**config.mk**
```make
export PLATFORM = asap7
export DESIGN_NAME = capture_sequencer
export DESIGN_NICKNAME = d
export VERILOG_FILES = /design/src/rtl/capture_sequencer.sv
export SDC_FILE = /design/constraint.sdc
export NUM_CORES = 1
export LEC_CHECK = 0
export BUFFER_PORTS_ARGS = -buffer_cell BUFx2_ASAP7_75t_R
export CELL_PAD_IN_SITES_DETAIL_PLACEMENT = 1
export CELL_PAD_IN_SITES_GLOBAL_PLACEMENT = 2
export CORE_ASPECT_RATIO = 0.75
export CORE_MARGIN = 1.5
export CORE_UTILIZATION = 30
export CORNER = TC
export CTS_CLUSTER_DIAMETER = 15
export DETAILED_ROUTE_END_ITERATION = 10
export PLACE_DENSITY = 0.67
export SYNTH_ARGS = -nofsm -noshare
export SYNTH_HDL_FRONTEND = slang
export SYNTH_SLANG_ARGS = --single-unit
```
**constraint.sdc**
```tcl
# times in ps, capacitances in fF
create_clock -name osc_clk -period 400 [get_ports osc_clk]
set_input_delay 40 -clock osc_clk [delete_from_list [all_inputs] [get_ports osc_clk]]
set_output_delay 40 -clock osc_clk [all_outputs]
set_load 5 [all_outputs]
```
**src/rtl/capture_sequencer.sv**
```systemverilog
// Oscilloscope trigger/capture sequencer: circular sample writes, pre-trigger history, level/slope trigger.
// Optional auto trigger after AUTO_TIMEOUT untriggered armed samples: define CAPTURE_AUTO_TRIG_EN.
module capture_sequencer #(
  parameter int ADDR_W       = 12,
  parameter int PRE_DEPTH    = 1024,
  parameter int AUTO_TIMEOUT = 65535
) (
  input  logic              osc_clk,
  input  logic              reset,
  input  logic              sample_valid,
  input  logic [7:0]        sample,
  input  logic [7:0]        trig_level,
  input  logic              trig_slope,
  input  logic              rearm,
  output logic              wr_en,
  output logic [ADDR_W-1:0] wr_adr,
  output logic [7:0]        wr_data,
  output logic              capture_done,
  output logic [ADDR_W-1:0] trig_adr,
  output logic [ADDR_W-1:0] start_adr,
  output logic              auto_fired,
  output logic [1:0]        state_dbg
);

  // state    | meaning
  // PRE_FILL | writing pre-trigger history, trigger ignored
  // ARMED    | writing and watching for a trigger
  // POST     | writing the post-trigger segment
  // DONE     | record frozen, waiting for rearm
  typedef enum logic [1:0] {
    ST_PRE_FILL = 2'd0,
    ST_ARMED    = 2'd1,
    ST_POST     = 2'd2,
    ST_DONE     = 2'd3
  } state_t;

  localparam int DEPTH    = 1 << ADDR_W;
  localparam int POST_LEN = DEPTH - PRE_DEPTH - 1;
  localparam state_t ST_START = (PRE_DEPTH == 0) ? ST_ARMED : ST_PRE_FILL;
  localparam logic [ADDR_W-1:0] PRE_LAST  = ADDR_W'(PRE_DEPTH - 1);
  localparam logic [ADDR_W-1:0] POST_LAST = ADDR_W'(POST_LEN - 1);
  localparam logic [ADDR_W-1:0] PRE_OFS   = ADDR_W'(PRE_DEPTH);

  state_t            r_state, w_state_nxt;
  logic [ADDR_W-1:0] r_cnt, w_cnt_nxt;
  logic [ADDR_W-1:0] r_ptr;
  logic [7:0]        r_prev;
  logic              r_prev_vld;
  logic              w_prev_clr;
  logic [2:0]        r_rearm_sync;
  logic              r_wr_en, r_done;
  logic [ADDR_W-1:0] r_wr_adr, r_trig_adr, r_start_adr;
  logic [7:0]        r_wr_data;
  logic              w_write, w_rearm_rise, w_trig_lvl, w_auto_hit, w_trig;

  assign w_write      = sample_valid && (r_state != ST_DONE);
  assign w_rearm_rise = r_rearm_sync[1] && !r_rearm_sync[2];
  assign w_trig_lvl   = r_prev_vld && (trig_slope
                        ? ((r_prev > trig_level) && (sample <= trig_level))
                        : ((r_prev < trig_level) && (sample >= trig_level)));
  assign w_trig       = w_write && (r_state == ST_ARMED) && (w_trig_lvl || w_auto_hit);

  always_comb begin
    w_state_nxt = r_state;
    w_cnt_nxt   = r_cnt;
    w_prev_clr  = 1'b0;
    case (r_state)
      ST_PRE_FILL: if (w_write) begin
        if (r_cnt == PRE_LAST) begin
          w_state_nxt = ST_ARMED;
          w_cnt_nxt   = '0;
          w_prev_clr  = 1'b1;
        end else begin
          w_cnt_nxt = r_cnt + 1'b1;
        end
      end
      ST_ARMED: if (w_trig) begin
        w_cnt_nxt   = '0;
        w_state_nxt = (POST_LEN == 0) ? ST_DONE : ST_POST;
      end
      ST_POST: if (w_write) begin
        if (r_cnt == POST_LAST) w_state_nxt = ST_DONE;
        else                    w_cnt_nxt   = r_cnt + 1'b1;
      end
      ST_DONE: if (w_rearm_rise) begin
        w_state_nxt = ST_START;
        w_cnt_nxt   = '0;
        w_prev_clr  = 1'b1;
      end
      default: w_state_nxt = ST_START;
    endcase
  end

  always_ff @(posedge osc_clk or posedge reset) begin
    if (reset) begin
      r_state      <= ST_START;
      r_cnt        <= '0;
      r_ptr        <= '0;
      r_prev       <= '0;
      r_prev_vld   <= 1'b0;
      r_rearm_sync <= '0;
      r_wr_en      <= 1'b0;
      r_wr_adr     <= '0;
      r_wr_data    <= '0;
      r_done       <= 1'b0;
      r_trig_adr   <= '0;
      r_start_adr  <= '0;
    end else begin
      r_state      <= w_state_nxt;
      r_cnt        <= w_cnt_nxt;
      r_rearm_sync <= {r_rearm_sync[1:0], rearm};
      r_wr_en      <= w_write;
      r_done       <= (w_state_nxt == ST_DONE);
      if (w_write) begin
        r_wr_adr  <= r_ptr;
        r_wr_data <= sample;
        r_ptr     <= r_ptr + 1'b1;
      end
      if (w_prev_clr) begin
        r_prev_vld <= 1'b0;
      end else if (w_write) begin
        r_prev     <= sample;
        r_prev_vld <= 1'b1;
      end
      if (w_trig) begin
        r_trig_adr  <= r_ptr;
        r_start_adr <= r_ptr - PRE_OFS;
      end
    end
  end

`ifdef CAPTURE_AUTO_TRIG_EN
  logic [15:0] r_auto_cnt;
  logic        r_auto_fired;

  assign w_auto_hit = (r_auto_cnt == 16'(AUTO_TIMEOUT));

  always_ff @(posedge osc_clk or posedge reset) begin
    if (reset) begin
      r_auto_cnt   <= '0;
      r_auto_fired <= 1'b0;
    end else begin
      if ((r_state != ST_ARMED) && (w_state_nxt == ST_ARMED))
        r_auto_cnt <= '0;
      else if ((r_state == ST_ARMED) && w_write && !w_trig)
        r_auto_cnt <= r_auto_cnt + 16'd1;
      if (w_trig && !w_trig_lvl)
        r_auto_fired <= 1'b1;
      else if ((r_state == ST_DONE) && w_rearm_rise)
        r_auto_fired <= 1'b0;
    end
  end

  assign auto_fired = r_auto_fired;
`else
  assign w_auto_hit = 1'b0;
  assign auto_fired = 1'b0 && (AUTO_TIMEOUT != 0);
`endif

  assign wr_en        = r_wr_en;
  assign wr_adr       = r_wr_adr;
  assign wr_data      = r_wr_data;
  assign capture_done = r_done;
  assign trig_adr     = r_trig_adr;
  assign start_adr    = r_start_adr;
  assign state_dbg    = r_state;

endmodule

```
[Word-level counts from Yosys, hierarchy flattened]
Index checks and enable logic that the tools add are counted.
Storage, ports and cells
  logic and storage cells: 65
  flip-flop bits (word level): 84
  input bits: 21
Operators by class
  magnitude comparators: 4
  bitwise gates (word level): 1
  reductions and logical operators: 12
  add/subtract/negate cells: 3
  multiplexer cells: 21
  equality and inequality tests: 12
Operators with widths (count)
  12-bit two-way mux: 6
  12-bit case mux with 4 select lines: 1
  12-bit by 1-bit adder with 12-bit output, second input constant: 2
  12-bit by 10-bit equality test with 1-bit output, second input constant: 1
  12-bit equality test, second input constant: 1
  2-bit two-way mux: 6
  2-bit != test, second input constant: 6
  12-bit by 11-bit subtractor with 12-bit output, second input constant: 1
  8-bit >= comparator: 1
  8-bit greater-than comparator: 1
  8-bit less-or-equal comparator: 1
  8-bit less-than comparator: 1
  2-bit case mux with 4 select lines: 1
  1-bit logical AND: 7
  2-bit equality test, second input constant: 3
  1-bit two-way mux: 6
  5-bit AND reduction: 1
  2-bit by 1-bit equality test with 1-bit output, second input constant: 1
  2-bit zero test: 1
  1-bit case mux with 2 select lines: 1
  2-bit AND reduction: 1
  2-bit nonzero test: 1
  1-bit zero test: 1
  1-bit NOT: 1

[Logic depth before layout (Yosys ltp)]
Gate-level depths: netlist of the first run.
  word-level depth: 8
  gate-level depth with buffers: 11

[Worst setup path before layout of the first run]
Ideal clock, no wire load.
  path type: register to register
  start point: register r_prev[0]
  end point: register r_cnt[0]
  setup time: 26.6 ps
  data arrival time: 331.5 ps
  period minus slack after synthesis: 358.1 ps
  path slack: 41.9 ps
  cell stages (with the launch flop): 10
  path through: DFFASRHQNx1 -> OA211x2 -> OR5x1 -> OA21x2 -> OA222x2 -> OA211x2 -> BUFx3 -> AO211x2 -> BUFx6f -> AOI22x1
On the way
  word-level cells in the longest chain between the ends: 7
  elaborated cells between the ends (all ways): 9
  classes of those cells: order compare (2); eq/ne (1); mux (1); reduce/logical (5)
RTL lines
  start, declared: RTL line 47  | logic [7:0] r_prev;
  start signal, assigned: RTL line 122  | r_prev <= sample;
  8-bit less-than comparator or 8-bit greater-than comparator (tied branches): RTL line 60, 59
  1-bit logical AND (on tied branches): RTL line 60, 59
  1-bit two-way mux *: RTL line 59  | ? ((r_prev > trig_level) && (sample <= trig_level))
  1-bit logical AND *: RTL line 58  | assign w_trig_lvl = r_prev_vld && (trig_slope
  1-bit logical AND *: RTL line 61  | assign w_trig = w_write && (r_state == ST_ARMED) && (w_trig_lvl || w_auto_hit);
  2-bit != test (no line) *
  5-bit AND reduction (no line) *
  end signal, assigned: RTL line 110  | r_cnt <= w_cnt_nxt;
  end, declared: RTL line 45  | logic [ADDR_W-1:0] r_cnt, w_cnt_nxt;
Mark *: on every way between the ends. The rest lies on a longest branch, timed or not.
A chain may end at the register's enable or synchronous reset.

[Worst setup path in the final report of the first run]
  start point: register r_prev[0]
  end point: register r_cnt[2]
The elaborated chain is that of the path after synthesis.

==> results of run 1 <==
cell usage after synthesis, types with 2 or more instances:
master	number	share of area (%)
OR2x2	10	1.4
AO22x1	2	0.43
AO32x1	2	0.38
BUFx6f	2	0.47
XOR2x2	5	1.3
BUFx2	23	2.7
OR5x1	5	0.95
OA21x2	52	8.6
OA211x2	5	0.95
AOI21x1	2	0.38
OAI22x1	8	1.9
AO221x1	3	0.71
AND4x1	3	0.50
OA22x2	4	0.95
AND2x2	8	1.1
INVx1	69	4.9
MAJx2	2	0.43
AO21x1	2	0.28
OR4x1	4	0.66
AND3x1	4	0.57
DFFASRHQNx1	74	46
OR3x1	12	1.7
NAND2x1	36	5.1
XNOR2x2	16	4.2
NOR2x1	8	1.1
AO211x2	15	5.7
AOI211x1	6	1.7
BUFx3	7	1.0
XNOR2x1	2	0.57
OAI21x1	10	1.9
state kept, by name, summed over array words and instances (netlist names), 2 cells and up:
register,flops
r_cnt,12
r_ptr,12
trig_adr,12
wr_adr,12
r_prev,8
wr_data,8
r_rearm_sync,3
start_adr,2
state_dbg,2
cell families after synthesis:
kind of cell               after synthesis  synth area share [%]
AOI/OAI and AO/OA                      113                  24.5
DFF                                     74                  45.7
adders and majority gates                2                 0.427
other                                    2                 0.142
and+or+nand+nor                         93                  13.9
buffers and inverters                  102                  9.31
xor gates and xnor gates                23                  6.06
worst max-delay path, cell delays in order, from the launching register on:
cell,delay [ps]
DFFASRHQNx1,72
OA211x2,47
OR5x1,46
OA21x2,19
OA222x2,35
OA211x2,39
AOI21x1,31
BUFx6f,33
AO221x1,28
what timing repair did:
action,in CTS,in global routing
resized for setup,0,0
hold buffers,3,2
hold endpoints to repair,3,2
final cells by class:
class / instances / area share (%)
Sequential cell: 74 / 38.6
Multi-Input combinational cell: 231 / 37.9
Timing Repair Buffer: 86 / 9.04
Tie cell: 75 / 4.51
Inverter: 69 / 4.17
Tap cell: 90 / 3.61
Clock buffer: 12 / 1.84
Clock inverter: 4 / 0.421
power by group through the flow:
stage	combinational, mW	sequential [mW]	clock (mW)
2_1_floorplan	0.165	0.278	0
3_5_place_dp	0.198	0.284	0
3_3_place_gp	0.196	0.283	0
5_1_grt	0.209	0.282	0.152
6_report	0.198	0.278	0.142
4_1_cts	0.200	0.279	0.146
per-stage QoR:
stage	hold WS [ps]	cell area (µm²)
2_1_floorplan	29.6	64.6
3_3_place_gp	45.6	70.7
3_5_place_dp	45.6	70.7
4_1_cts	0.679	72.6
5_1_grt	0.732	72.8
6_report	4.74	72.8
worst min path at each step:
stage	from	to	slack (ps)	depth (start not counted)
final	sample[5]	wr_data[5]	5	2
after global routing	sample[5]	wr_data[5]	0.7	2
after CTS	sample[4]	r_prev[4]	0.7	2
after detailed placement	rearm	r_rearm_sync[0]	46	1
after global placement	rearm	r_rearm_sync[0]	46	1
after floorplan	rearm	r_rearm_sync[0]	30	0
routing by layer:
layer / vias up / routed length [µm] / part of all wire, %
M5: 0 / 34 / 2.5
M1: 1539 / - / -
M4: 39 / 97 / 7.3
M3: 154 / 605 / 45
M7: - / 0 / 0
M2: 2329 / 597 / 45
M6: 0 / 0 / 0
cell usage in the layout (no fill, tap or decap), types with 2 or more instances in the layout:
cell type	instances
BUFx6f	2
OA21x2	52
AND2x2	8
OR3x1	12
TIEHIx1	74
AO32x1	2
AOI211x1	6
AND4x1	3
OA211x2	5
OR4x1	4
XNOR2x2	16
AO211x2	15
XOR2x2	5
OA22x2	4
OR5x1	5
AND3x1	4
AO221x1	3
INVx1	68
OAI21x1	10
XNOR2x1	2
BUFx2	74
AOI21x1	2
NAND2x1	36
BUFx4	9
AO21x1	2
NOR2x1	8
DFFASRHQNx1	74
BUFx3	11
OR2x2	10
AO22x1	2
OAI22x1	8
INVx3	3
BUFx8	2
MAJx2	2
==> impl_metrics.py, run 1 <==
metrics = {
    "floorplan": {
        "die-area_um2": 300,
        "pin_count": 70,
        "rows": 45,
        "die_x_um": 19.5,
        "start_util_pct": 30.7,
        "die_height_um": 15.4,
        "core_area_um2": 200,
    },
    "sta": {
        "period_share_pct": 92.3,
        "period_minus_slack_ps": 369,
        "setup_viol": 0,
        "slew_headroom_pct": 46.2,
        "worst-slew-pin-transition_ps": 172,
        "postLayoutSetupSlackWorst_ps": 30.9,
        "setup_tns_ps": 0,
        "fmax_ghz": 2.71,
        "fin_worst_skew_ps": 4.89,
        "hold_viol": 0,
        "slew_viol_final": 0,
        "rsz0062_at_grt": "false",
    },
    "power": {
        "switchingPower_mw": 0.227,
        "comb_power_share_pct": 32.1,
        "p_sw_share_pct": 36.7,
        "irDropWorstVdd_mv": 3.08,
        "p_leak_nw": 51.2,
        "p_int_mw": 0.392,
        "power.share.sequential_pct": 45.0,
        "power_mw": 0.618,
        "clockPowerShare_pct": 22.9,
        "powerDensity_nw_per_um2": 8500,
    },
    "clocking": {
        "insertion_delay_ps": 64,
        "path_clk_slew_ps": 23,
        "htree_levels": 3,
        "cts_root_buffer": "BUFx4",
        "cts_tree": "done",
        "cts_setup_buffers": 0,
        "cts_buffers": 9,
        "cts_max_path_buffers": 2,
        "cts_sinks": 74,
    },
    "routing": {
        "drt_pass1_iterations": 3,
        "avgViaCountPerCell": 6.34,
        "routed_wl_um": 1330,
        "wl_per_cell_um": 2.08,
        "ant_nets": 0,
        "drt_iter0_markers": 75,
        "dr_total_vias": 4061,
        "drc": 0,
    },
    "grt": {
        "grtUsagem4_pct": 2.51,
        "grt_usage_pct": 5.55,
        "grt_pass1_wl_um": 2120,
        "globalRoute.totalOverflow": 0,
        "first_global_vias": 3932,
        "m2_usage_pct": 13.0,
        "busiest_layer": "M2",
        "grt_max_degree": 41,
        "m3_usage_pct": 10.3,
    },
    "synthesis": {
        "ys.flop_type": "DFFASRHQNx1",
        "synth_cells": 409,
        "async_flop_share_pct": 100,
        "syn_area_um2": 61.4,
        "yosysUniqueCellTypes": 38,
        "ys_ff_latch": 74,
        "synth_seq_area_share_pct": 45.7,
        "synth.avg_cell_area_um2": 0.150,
        "synth_warnings": 1,
    },
    "worst_setup_path": {
        "crit_type": "reg -> reg",
        "critPathLaunchType": "register",
        "cp.required_ps": 448,
        "rr_endpoint": "r_cnt[2]",
        "cp.arrival_ps": 417,
        "crit_path_end_kind": "register",
        "endpoint": "r_cnt[2]",
        "r2r-start": "r_prev[0]",
        "worstPathMaxFanout": 13,
        "startpoint": "r_prev[0]",
        "reg2regPathDepth": 8,
        "r2r_slack_ps": 31,
    },
    "cells_and_area": {
        "nFillCells": 1169,
        "multi_input_area_um2": 27.5,
        "stdcell_count": 641,
        "syn2layout_area_growth_pct": 18.5,
        "n_antenna_cell": 0,
        "final_net_count": 567,
        "post_route_cells_drive_above_1_share_pct": 40.3,
        "fin_util_pct": 36.4,
        "register_area_um2": 28.1,
    },
    "min_path": {
        "worst_hold_path_type": "in -> reg",
    },
    "placement": {
        "post-dp-hpwl_um": 1030,
        "gp_congestion": 0.561,
        "post-place-ws_ps": 28.7,
        "dp.cells": 620,
        "io_buffers": 68,
    },
    "outcome": {
        "outcome": "completed",
    },
    "flow_run": {
        "drv_cap": 0,
    },
}
Note: power is estimated with default switching activity, not from simulation.
==> inputs of run 2 (changes only) <==
--- a/config.mk
+++ b/config.mk
@@ -5,6 +5,7 @@
 export SDC_FILE = /design/constraint.sdc
 export NUM_CORES = 1
 export LEC_CHECK = 0
+export ABC_AREA = 1
 export BUFFER_PORTS_ARGS = -buffer_cell BUFx2_ASAP7_75t_R
 export CELL_PAD_IN_SITES_DETAIL_PLACEMENT = 1
 export CELL_PAD_IN_SITES_GLOBAL_PLACEMENT = 2
@@ -14,7 +15,8 @@
 export CORNER = TC
 export CTS_CLUSTER_DIAMETER = 15
 export DETAILED_ROUTE_END_ITERATION = 10
-export PLACE_DENSITY = 0.67
+export PLACE_DENSITY = 0.68
+export SKIP_CTS_REPAIR_TIMING = 1
 export SYNTH_ARGS = -nofsm -noshare
 export SYNTH_HDL_FRONTEND = slang
 export SYNTH_SLANG_ARGS = --single-unit
==> run 2 against run 1 <==
  * Power up 55%
  * Final area up 6.4%
  * Flip-flop and latch count unchanged
  * Final cell count rose by 15%
==> impl_metrics.py, run 2 <==
metrics = {
    "grt": {
        "grt_max_degree": 75,
        "grt_usage_pct": 5.33,
        "globalRoute.totalOverflow": 0,
        "first_global_vias": 4319,
        "grt_pass1_wl_um": 2170,
    },
    "floorplan": {
        "core_area_um2": 217,
        "die_x_um": 20.1,
        "die_height_um": 15.8,
        "rows": 47,
        "pin_count": 70,
        "die-area_um2": 318,
        "start_util_pct": 30.4,
    },
    "worst_setup_path": {
        "slowest_stage": "DFFASRHQNx1",
        "cpPeakStageDelay_ps": 78,
        "cp_cell_sequence": "INVx1, AOI22x1, NAND2x1, NOR2x1, INVx1, OAI21x1, OAI21x1, NOR2x2, BUFx3, NOR2x1, AO21x1",
        "crit_type": "reg -> reg",
        "crit_path_end_kind": "register",
        "worstPathMaxFanout": 21,
        "cp.required_ps": 449,
        "critPathLaunchType": "register",
        "cp.arrival_ps": 403,
    },
    "synthesis": {
        "synth_seq_area_share_pct": 42.6,
        "ys.flop_type": "DFFASRHQNx1",
        "synth.avg_cell_area_um2": 0.133,
        "yosysUniqueCellTypes": 35,
        "yosysMostFrequentCell": "INVx1",
        "syn_area_um2": 65.9,
        "synth_cells": 497,
        "netlist_top_cells_area": "DFFASRHQNx1, NOR2x1, NAND2x1, INVx1, AO21x1",
        "yosys.area.top_type": "DFFASRHQNx1",
        "netlist.area_leader.share_pct": 42.6,
        "synthTopCellsByCount": "INVx1, DFFASRHQNx1, NOR2x1",
        "async_flop_share_pct": 100,
        "ys_ff_latch": 74,
        "synth_warnings": 1,
    },
    "sta": {
        "worst-slew-pin-transition_ps": 248,
        "hold_viol": 0,
        "slew_headroom_pct": 22.5,
        "setup_tns_ps": 0,
        "fmax_ghz": 2.82,
        "rsz0062_at_grt": "false",
        "period_minus_slack_ps": 355,
        "setup_viol": 0,
        "slew_viol_final": 0,
        "fin_worst_skew_ps": 4.56,
        "period_share_pct": 88.6,
        "hold_slack_ps": 5.73,
    },
    "clocking": {
        "cts_buffers": 9,
        "cts_max_path_buffers": 2,
        "cts_root_buffer": "BUFx4",
        "cts_sinks": 74,
        "path_clk_slew_ps": 28,
        "insertion_delay_ps": 65,
        "cts_tree": "done",
        "htree_levels": 3,
    },
    "cells_and_area": {
        "nFillCells": 1282,
        "final_net_count": 659,
        "n_antenna_cell": 0,
        "layout_commonest_cell": "INVx1",
        "syn2layout_area_growth_pct": 17.5,
        "layout_common_cells": "INVx1, BUFx2, DFFASRHQNx1, TIEHIx1, NOR2x1",
        "post_route_cells_drive_above_1_share_pct": 23.6,
    },
    "power": {
        "powerDensity_nw_per_um2": 12400,
        "power.share.sequential_pct": 35.2,
        "p_leak_nw": 49.2,
        "comb_power_share_pct": 49.2,
        "clockPowerShare_pct": 15.6,
        "switchingPower_mw": 0.437,
        "irDropWorstVdd_mv": 2.28,
        "p_sw_share_pct": 45.6,
        "p_int_mw": 0.522,
    },
    "flow_run": {
        "drv_cap": 0,
    },
    "placement": {
        "gp_congestion": 0.532,
        "io_buffers": 68,
        "post-dp-hpwl_um": 1000,
    },
    "routing": {
        "wl_per_cell_um": 1.84,
        "drt_iter0_markers": 95,
        "drt_pass1_iterations": 2,
        "ant_nets": 0,
        "drc": 0,
        "routed_wl_um": 1350,
        "avgViaCountPerCell": 5.96,
        "dr_total_vias": 4396,
    },
    "min_path": {
        "worst_hold_path_type": "in -> reg",
    },
    "outcome": {
        "outcome": "completed",
    },
}
## run 2: path summary, 6_finish.rpt
kind	startpoint	to	slack, ps	cells past startpoint
hold / removal	sample[3]	wr_data[3]	6	2
max in group asynchronous	reset	wr_data[0]	303	3
hold reg to reg	r_rearm_sync[0]	r_rearm_sync[1]	47	1
setup / recovery	r_prev[7]	trig_adr[7]	45	11
min in group asynchronous	reset	wr_data[5]	34	3
setup reg to reg	r_prev[7]	trig_adr[7]	45	11
## run 2: cell type report
type,instances,area (µm²),area share [%]
multi-input combinational,293,30.7,39.6
sequential,74,28.1,36.3
timing repair buffer,84,6.23,8.05
inverter,101,4.51,5.82
tie,75,3.28,4.24
tap,94,2.74,3.54
clock buffer,10,1.12,1.45
clock inverter,6,0.787,1.02
## run 2: kinds of logic (layout without fill, tap and decap cells)
logic type / after synthesis / in the layout / synth area share [%]
simple gates: 170 / 170 / 24.8
buf+inv: 128 / 201 / 10.7
compound gates: 96 / 96 / 15.2
flops: 74 / 74 / 42.6
xor+xnor: 25 / 25 / 6.18
fa+ha+maj: 2 / 2 / 0.398
other cells: 2 / 75 / 0.133
## run 2: metal layers
metal  global-route usage, %  routed length [µm]  vias up
M7                         0                   0        -
M6                         0                   0        0
M5                      1.87                  55        0
M4                      1.60                  76       50
M3                      10.0                 616      156
M2                      12.6                 606     2483
M1                         -                   -     1707
## run 2: power groups by stage
stage                     clock [mW]  sequential (mW)  combinational (mW)
final                          0.149            0.337               0.472
after global routing           0.162            0.342               0.497
after CTS                      0.154            0.338               0.477
after detailed placement           0            0.344               0.476
after global placement             0            0.343               0.473
after floorplan                    0            0.336               0.394
## run 2: metrics by stage
step	worst slack (ps)	instances	total power, mW	area [µm²]	util (%)
after floorplan	84.9	570	0.730	69.1	-
after global placement	56.5	712	0.817	74.8	34.5
after detailed placement	50.9	712	0.820	74.8	34.5
after CTS	47.9	728	0.969	76.7	35.4
after global routing	31.5	737	1.00	77.4	35.7
final	45.5	737	0.958	77.4	35.7
## run 2: worst max-delay path, delay by kind of cell, from the launching register on
kind                   cells  cell delay [ps]
and+or+nand+nor            4               93
buffers and inverters      3               80
DFF                        1               78
AOI/OAI and AO/OA          4               75
==> inputs of run 3 (changes only) <==
--- a/config.mk
+++ b/config.mk
@@ -6,7 +6,6 @@
 export NUM_CORES = 1
 export LEC_CHECK = 0
 export ABC_AREA = 1
-export BUFFER_PORTS_ARGS = -buffer_cell BUFx2_ASAP7_75t_R
 export CELL_PAD_IN_SITES_DETAIL_PLACEMENT = 1
 export CELL_PAD_IN_SITES_GLOBAL_PLACEMENT = 2
 export CORE_ASPECT_RATIO = 0.75
@@ -15,7 +14,8 @@
 export CORNER = TC
 export CTS_CLUSTER_DIAMETER = 15
 export DETAILED_ROUTE_END_ITERATION = 10
-export PLACE_DENSITY = 0.68
+export DONT_BUFFER_PORTS = 1
+export PLACE_DENSITY = 0.75
 export SKIP_CTS_REPAIR_TIMING = 1
 export SYNTH_ARGS = -nofsm -noshare
 export SYNTH_HDL_FRONTEND = slang
==> run 3 against run 2 <==
  * Final cell count is 6.2% lower
  * Global-route usage is 0.24 points lower
  * Clock power is 6% lower
  * Utilization is 1.6 points lower
  * Power is 7.1% lower
  * Worst setup slack better by 5.5 ps
  * Sequential power hardly changed
  * Fmax is 1.6% higher
  * Critical path depth is 2 lower
  * Flip-flop and latch count stayed put
  * Hold slack better by 2.3 ps
  * Via count is 6.4% lower
  * Critical endpoint is now r_prev[0]
  * Largest cell class unchanged
  * Highest routed layer unchanged
==> impl_metrics.py, run 3 (same netlist as run 2, synthesis figures left out) <==
metrics = {
    "cells_and_area": {
        "syn2layout_area_growth_pct": 12.2,
        "layout_commonest_cell": "INVx1",
        "post_route_cells_drive_above_1_share_pct": 17.8,
        "n_antenna_cell": 0,
        "final_net_count": 613,
        "layout_common_cells": "INVx1, DFFASRHQNx1, TIEHIx1",
    },
    "flow_run": {
        "drv_cap": 0,
    },
    "power": {
        "power_mw": 0.890,
        "p_leak_nw": 45.9,
        "powerDensity_nw_per_um2": 12000,
        "irDropWorstVdd_mv": 2.48,
    },
    "routing": {
        "ant_nets": 0,
        "dr_total_vias": 4116,
        "wl_per_cell_um": 1.91,
        "drt_iter0_markers": 105,
        "drt_pass1_iterations": 3,
        "avgViaCountPerCell": 5.96,
        "drc": 0,
        "routed_wl_um": 1320,
    },
    "clocking": {
        "insertion_delay_ps": 64,
        "cts_max_path_buffers": 2,
        "cts_root_buffer": "BUFx4",
        "cts_tree": "done",
        "htree_levels": 3,
        "path_clk_slew_ps": 24,
        "cts_buffers": 9,
        "cts_sinks": 74,
    },
    "floorplan": {
        "die-area_um2": 318,
        "die_height_um": 15.8,
        "die_x_um": 20.1,
        "rows": 47,
        "start_util_pct": 30.4,
        "core_area_um2": 217,
        "pin_count": 70,
    },
    "worst_setup_path": {
        "cp.required_ps": 448,
        "reg2regPathDepth": 9,
        "cp.arrival_ps": 397,
        "worstPathMaxFanout": 17,
        "crit_path_end_kind": "register",
        "crit_type": "reg -> reg",
        "critPathLaunchType": "register",
    },
    "sta": {
        "setup_viol": 0,
        "worst-slew-pin-transition_ps": 198,
        "rsz0062_at_grt": "false",
        "slew_viol_final": 0,
        "period_minus_slack_ps": 349,
        "slew_headroom_pct": 38.1,
        "setup_tns_ps": 0,
        "period_share_pct": 87.3,
        "hold_viol": 0,
        "fmax_ghz": 2.86,
        "fin_worst_skew_ps": 3.63,
    },
    "min_path": {
        "whs_path_depth": 2,
        "worst_hold_path_type": "in -> reg",
    },
    "placement": {
        "post-dp-hpwl_um": 982,
        "io_buffers": 0,
        "gp_congestion": 0.538,
    },
    "outcome": {
        "outcome": "completed",
    },
    "grt": {
        "grt_usage_pct": 5.09,
        "grt_max_degree": 44,
        "globalRoute.totalOverflow": 0,
        "grt_pass1_wl_um": 2050,
        "first_global_vias": 3914,
    },
}
-- run 3: changes by cell type in the layout (fill, tap and decap cells not counted), sizes merged --
cell	delta
CKINVDC	-1
BUF	-45
-- run 3: final timing paths --
path                       slack, ps              end             from
setup / recovery                  51        r_prev[0]         r_cnt[0]
hold / removal                     8     state_dbg[0]     sample_valid
setup reg to reg                  51        r_prev[0]         r_cnt[0]
hold reg to reg                   46  r_rearm_sync[1]  r_rearm_sync[0]
max in group asynchronous        271        wr_adr[7]            reset
min in group asynchronous         14     trig_adr[10]            reset
-- run 3: layout make-up --
class	instances	area, µm²
fill	1272	143
multi-input combinational	293	30.7
sequential	74	28.1
inverter	101	4.51
tie	75	3.28
timing repair buffer	38	3.00
tap	94	2.74
clock buffer	11	1.17
clock inverter	5	0.467
-- run 3: layer usage --
| layer | track usage (%) | wire length (µm) | up-vias | part of all wire [%] |
|---|---|---|---|---|
| M1 | - | - | 1616 | - |
| M2 | 10.9 | 557 | 2312 | 42 |
| M3 | 10.2 | 629 | 135 | 48 |
| M4 | 2.58 | 92 | 53 | 7.0 |
| M5 | 1.11 | 41 | 0 | 3.1 |
| M6 | 0 | 0 | 0 | 0 |
| M7 | 0 | 0 | - | 0 |
-- run 3: worst max-delay path, cell delays in order, from the launching register on --
cell         delay, ps
DFFASRHQNx1         78
INVx2               25
NAND2x1             18
OR3x2               49
OR3x1               41
NOR2x1              23
NOR2x2              41
NOR2x1              18
AO21x1              19
BUFx2               18
-- run 3: per-stage QoR --
stage                     util [%]  hold slack, ps  cells  worst slack, ps  cell area (µm²)
after floorplan                  -            29.6    570             84.9             69.1
after global placement        32.4            29.7    645             62.8             70.1
after detailed placement      32.4            29.7    645             63.1             70.1
after CTS                     33.1           -46.0    661             59.8             71.7
after global routing          34.1            2.25    691             36.6             73.9
final                         34.1            8.07    691             50.9             73.9
-- run 3: power by group --
| group | switching [mW] | total [mW] | internal, mW |
|---|---|---|---|
| Clock | 0.0820 | 0.140 | 0.0579 |
| Sequential | 0.0556 | 0.339 | 0.283 |
| Combinational | 0.273 | 0.412 | 0.138 |
| Total | 0.411 | 0.890 | 0.479 |
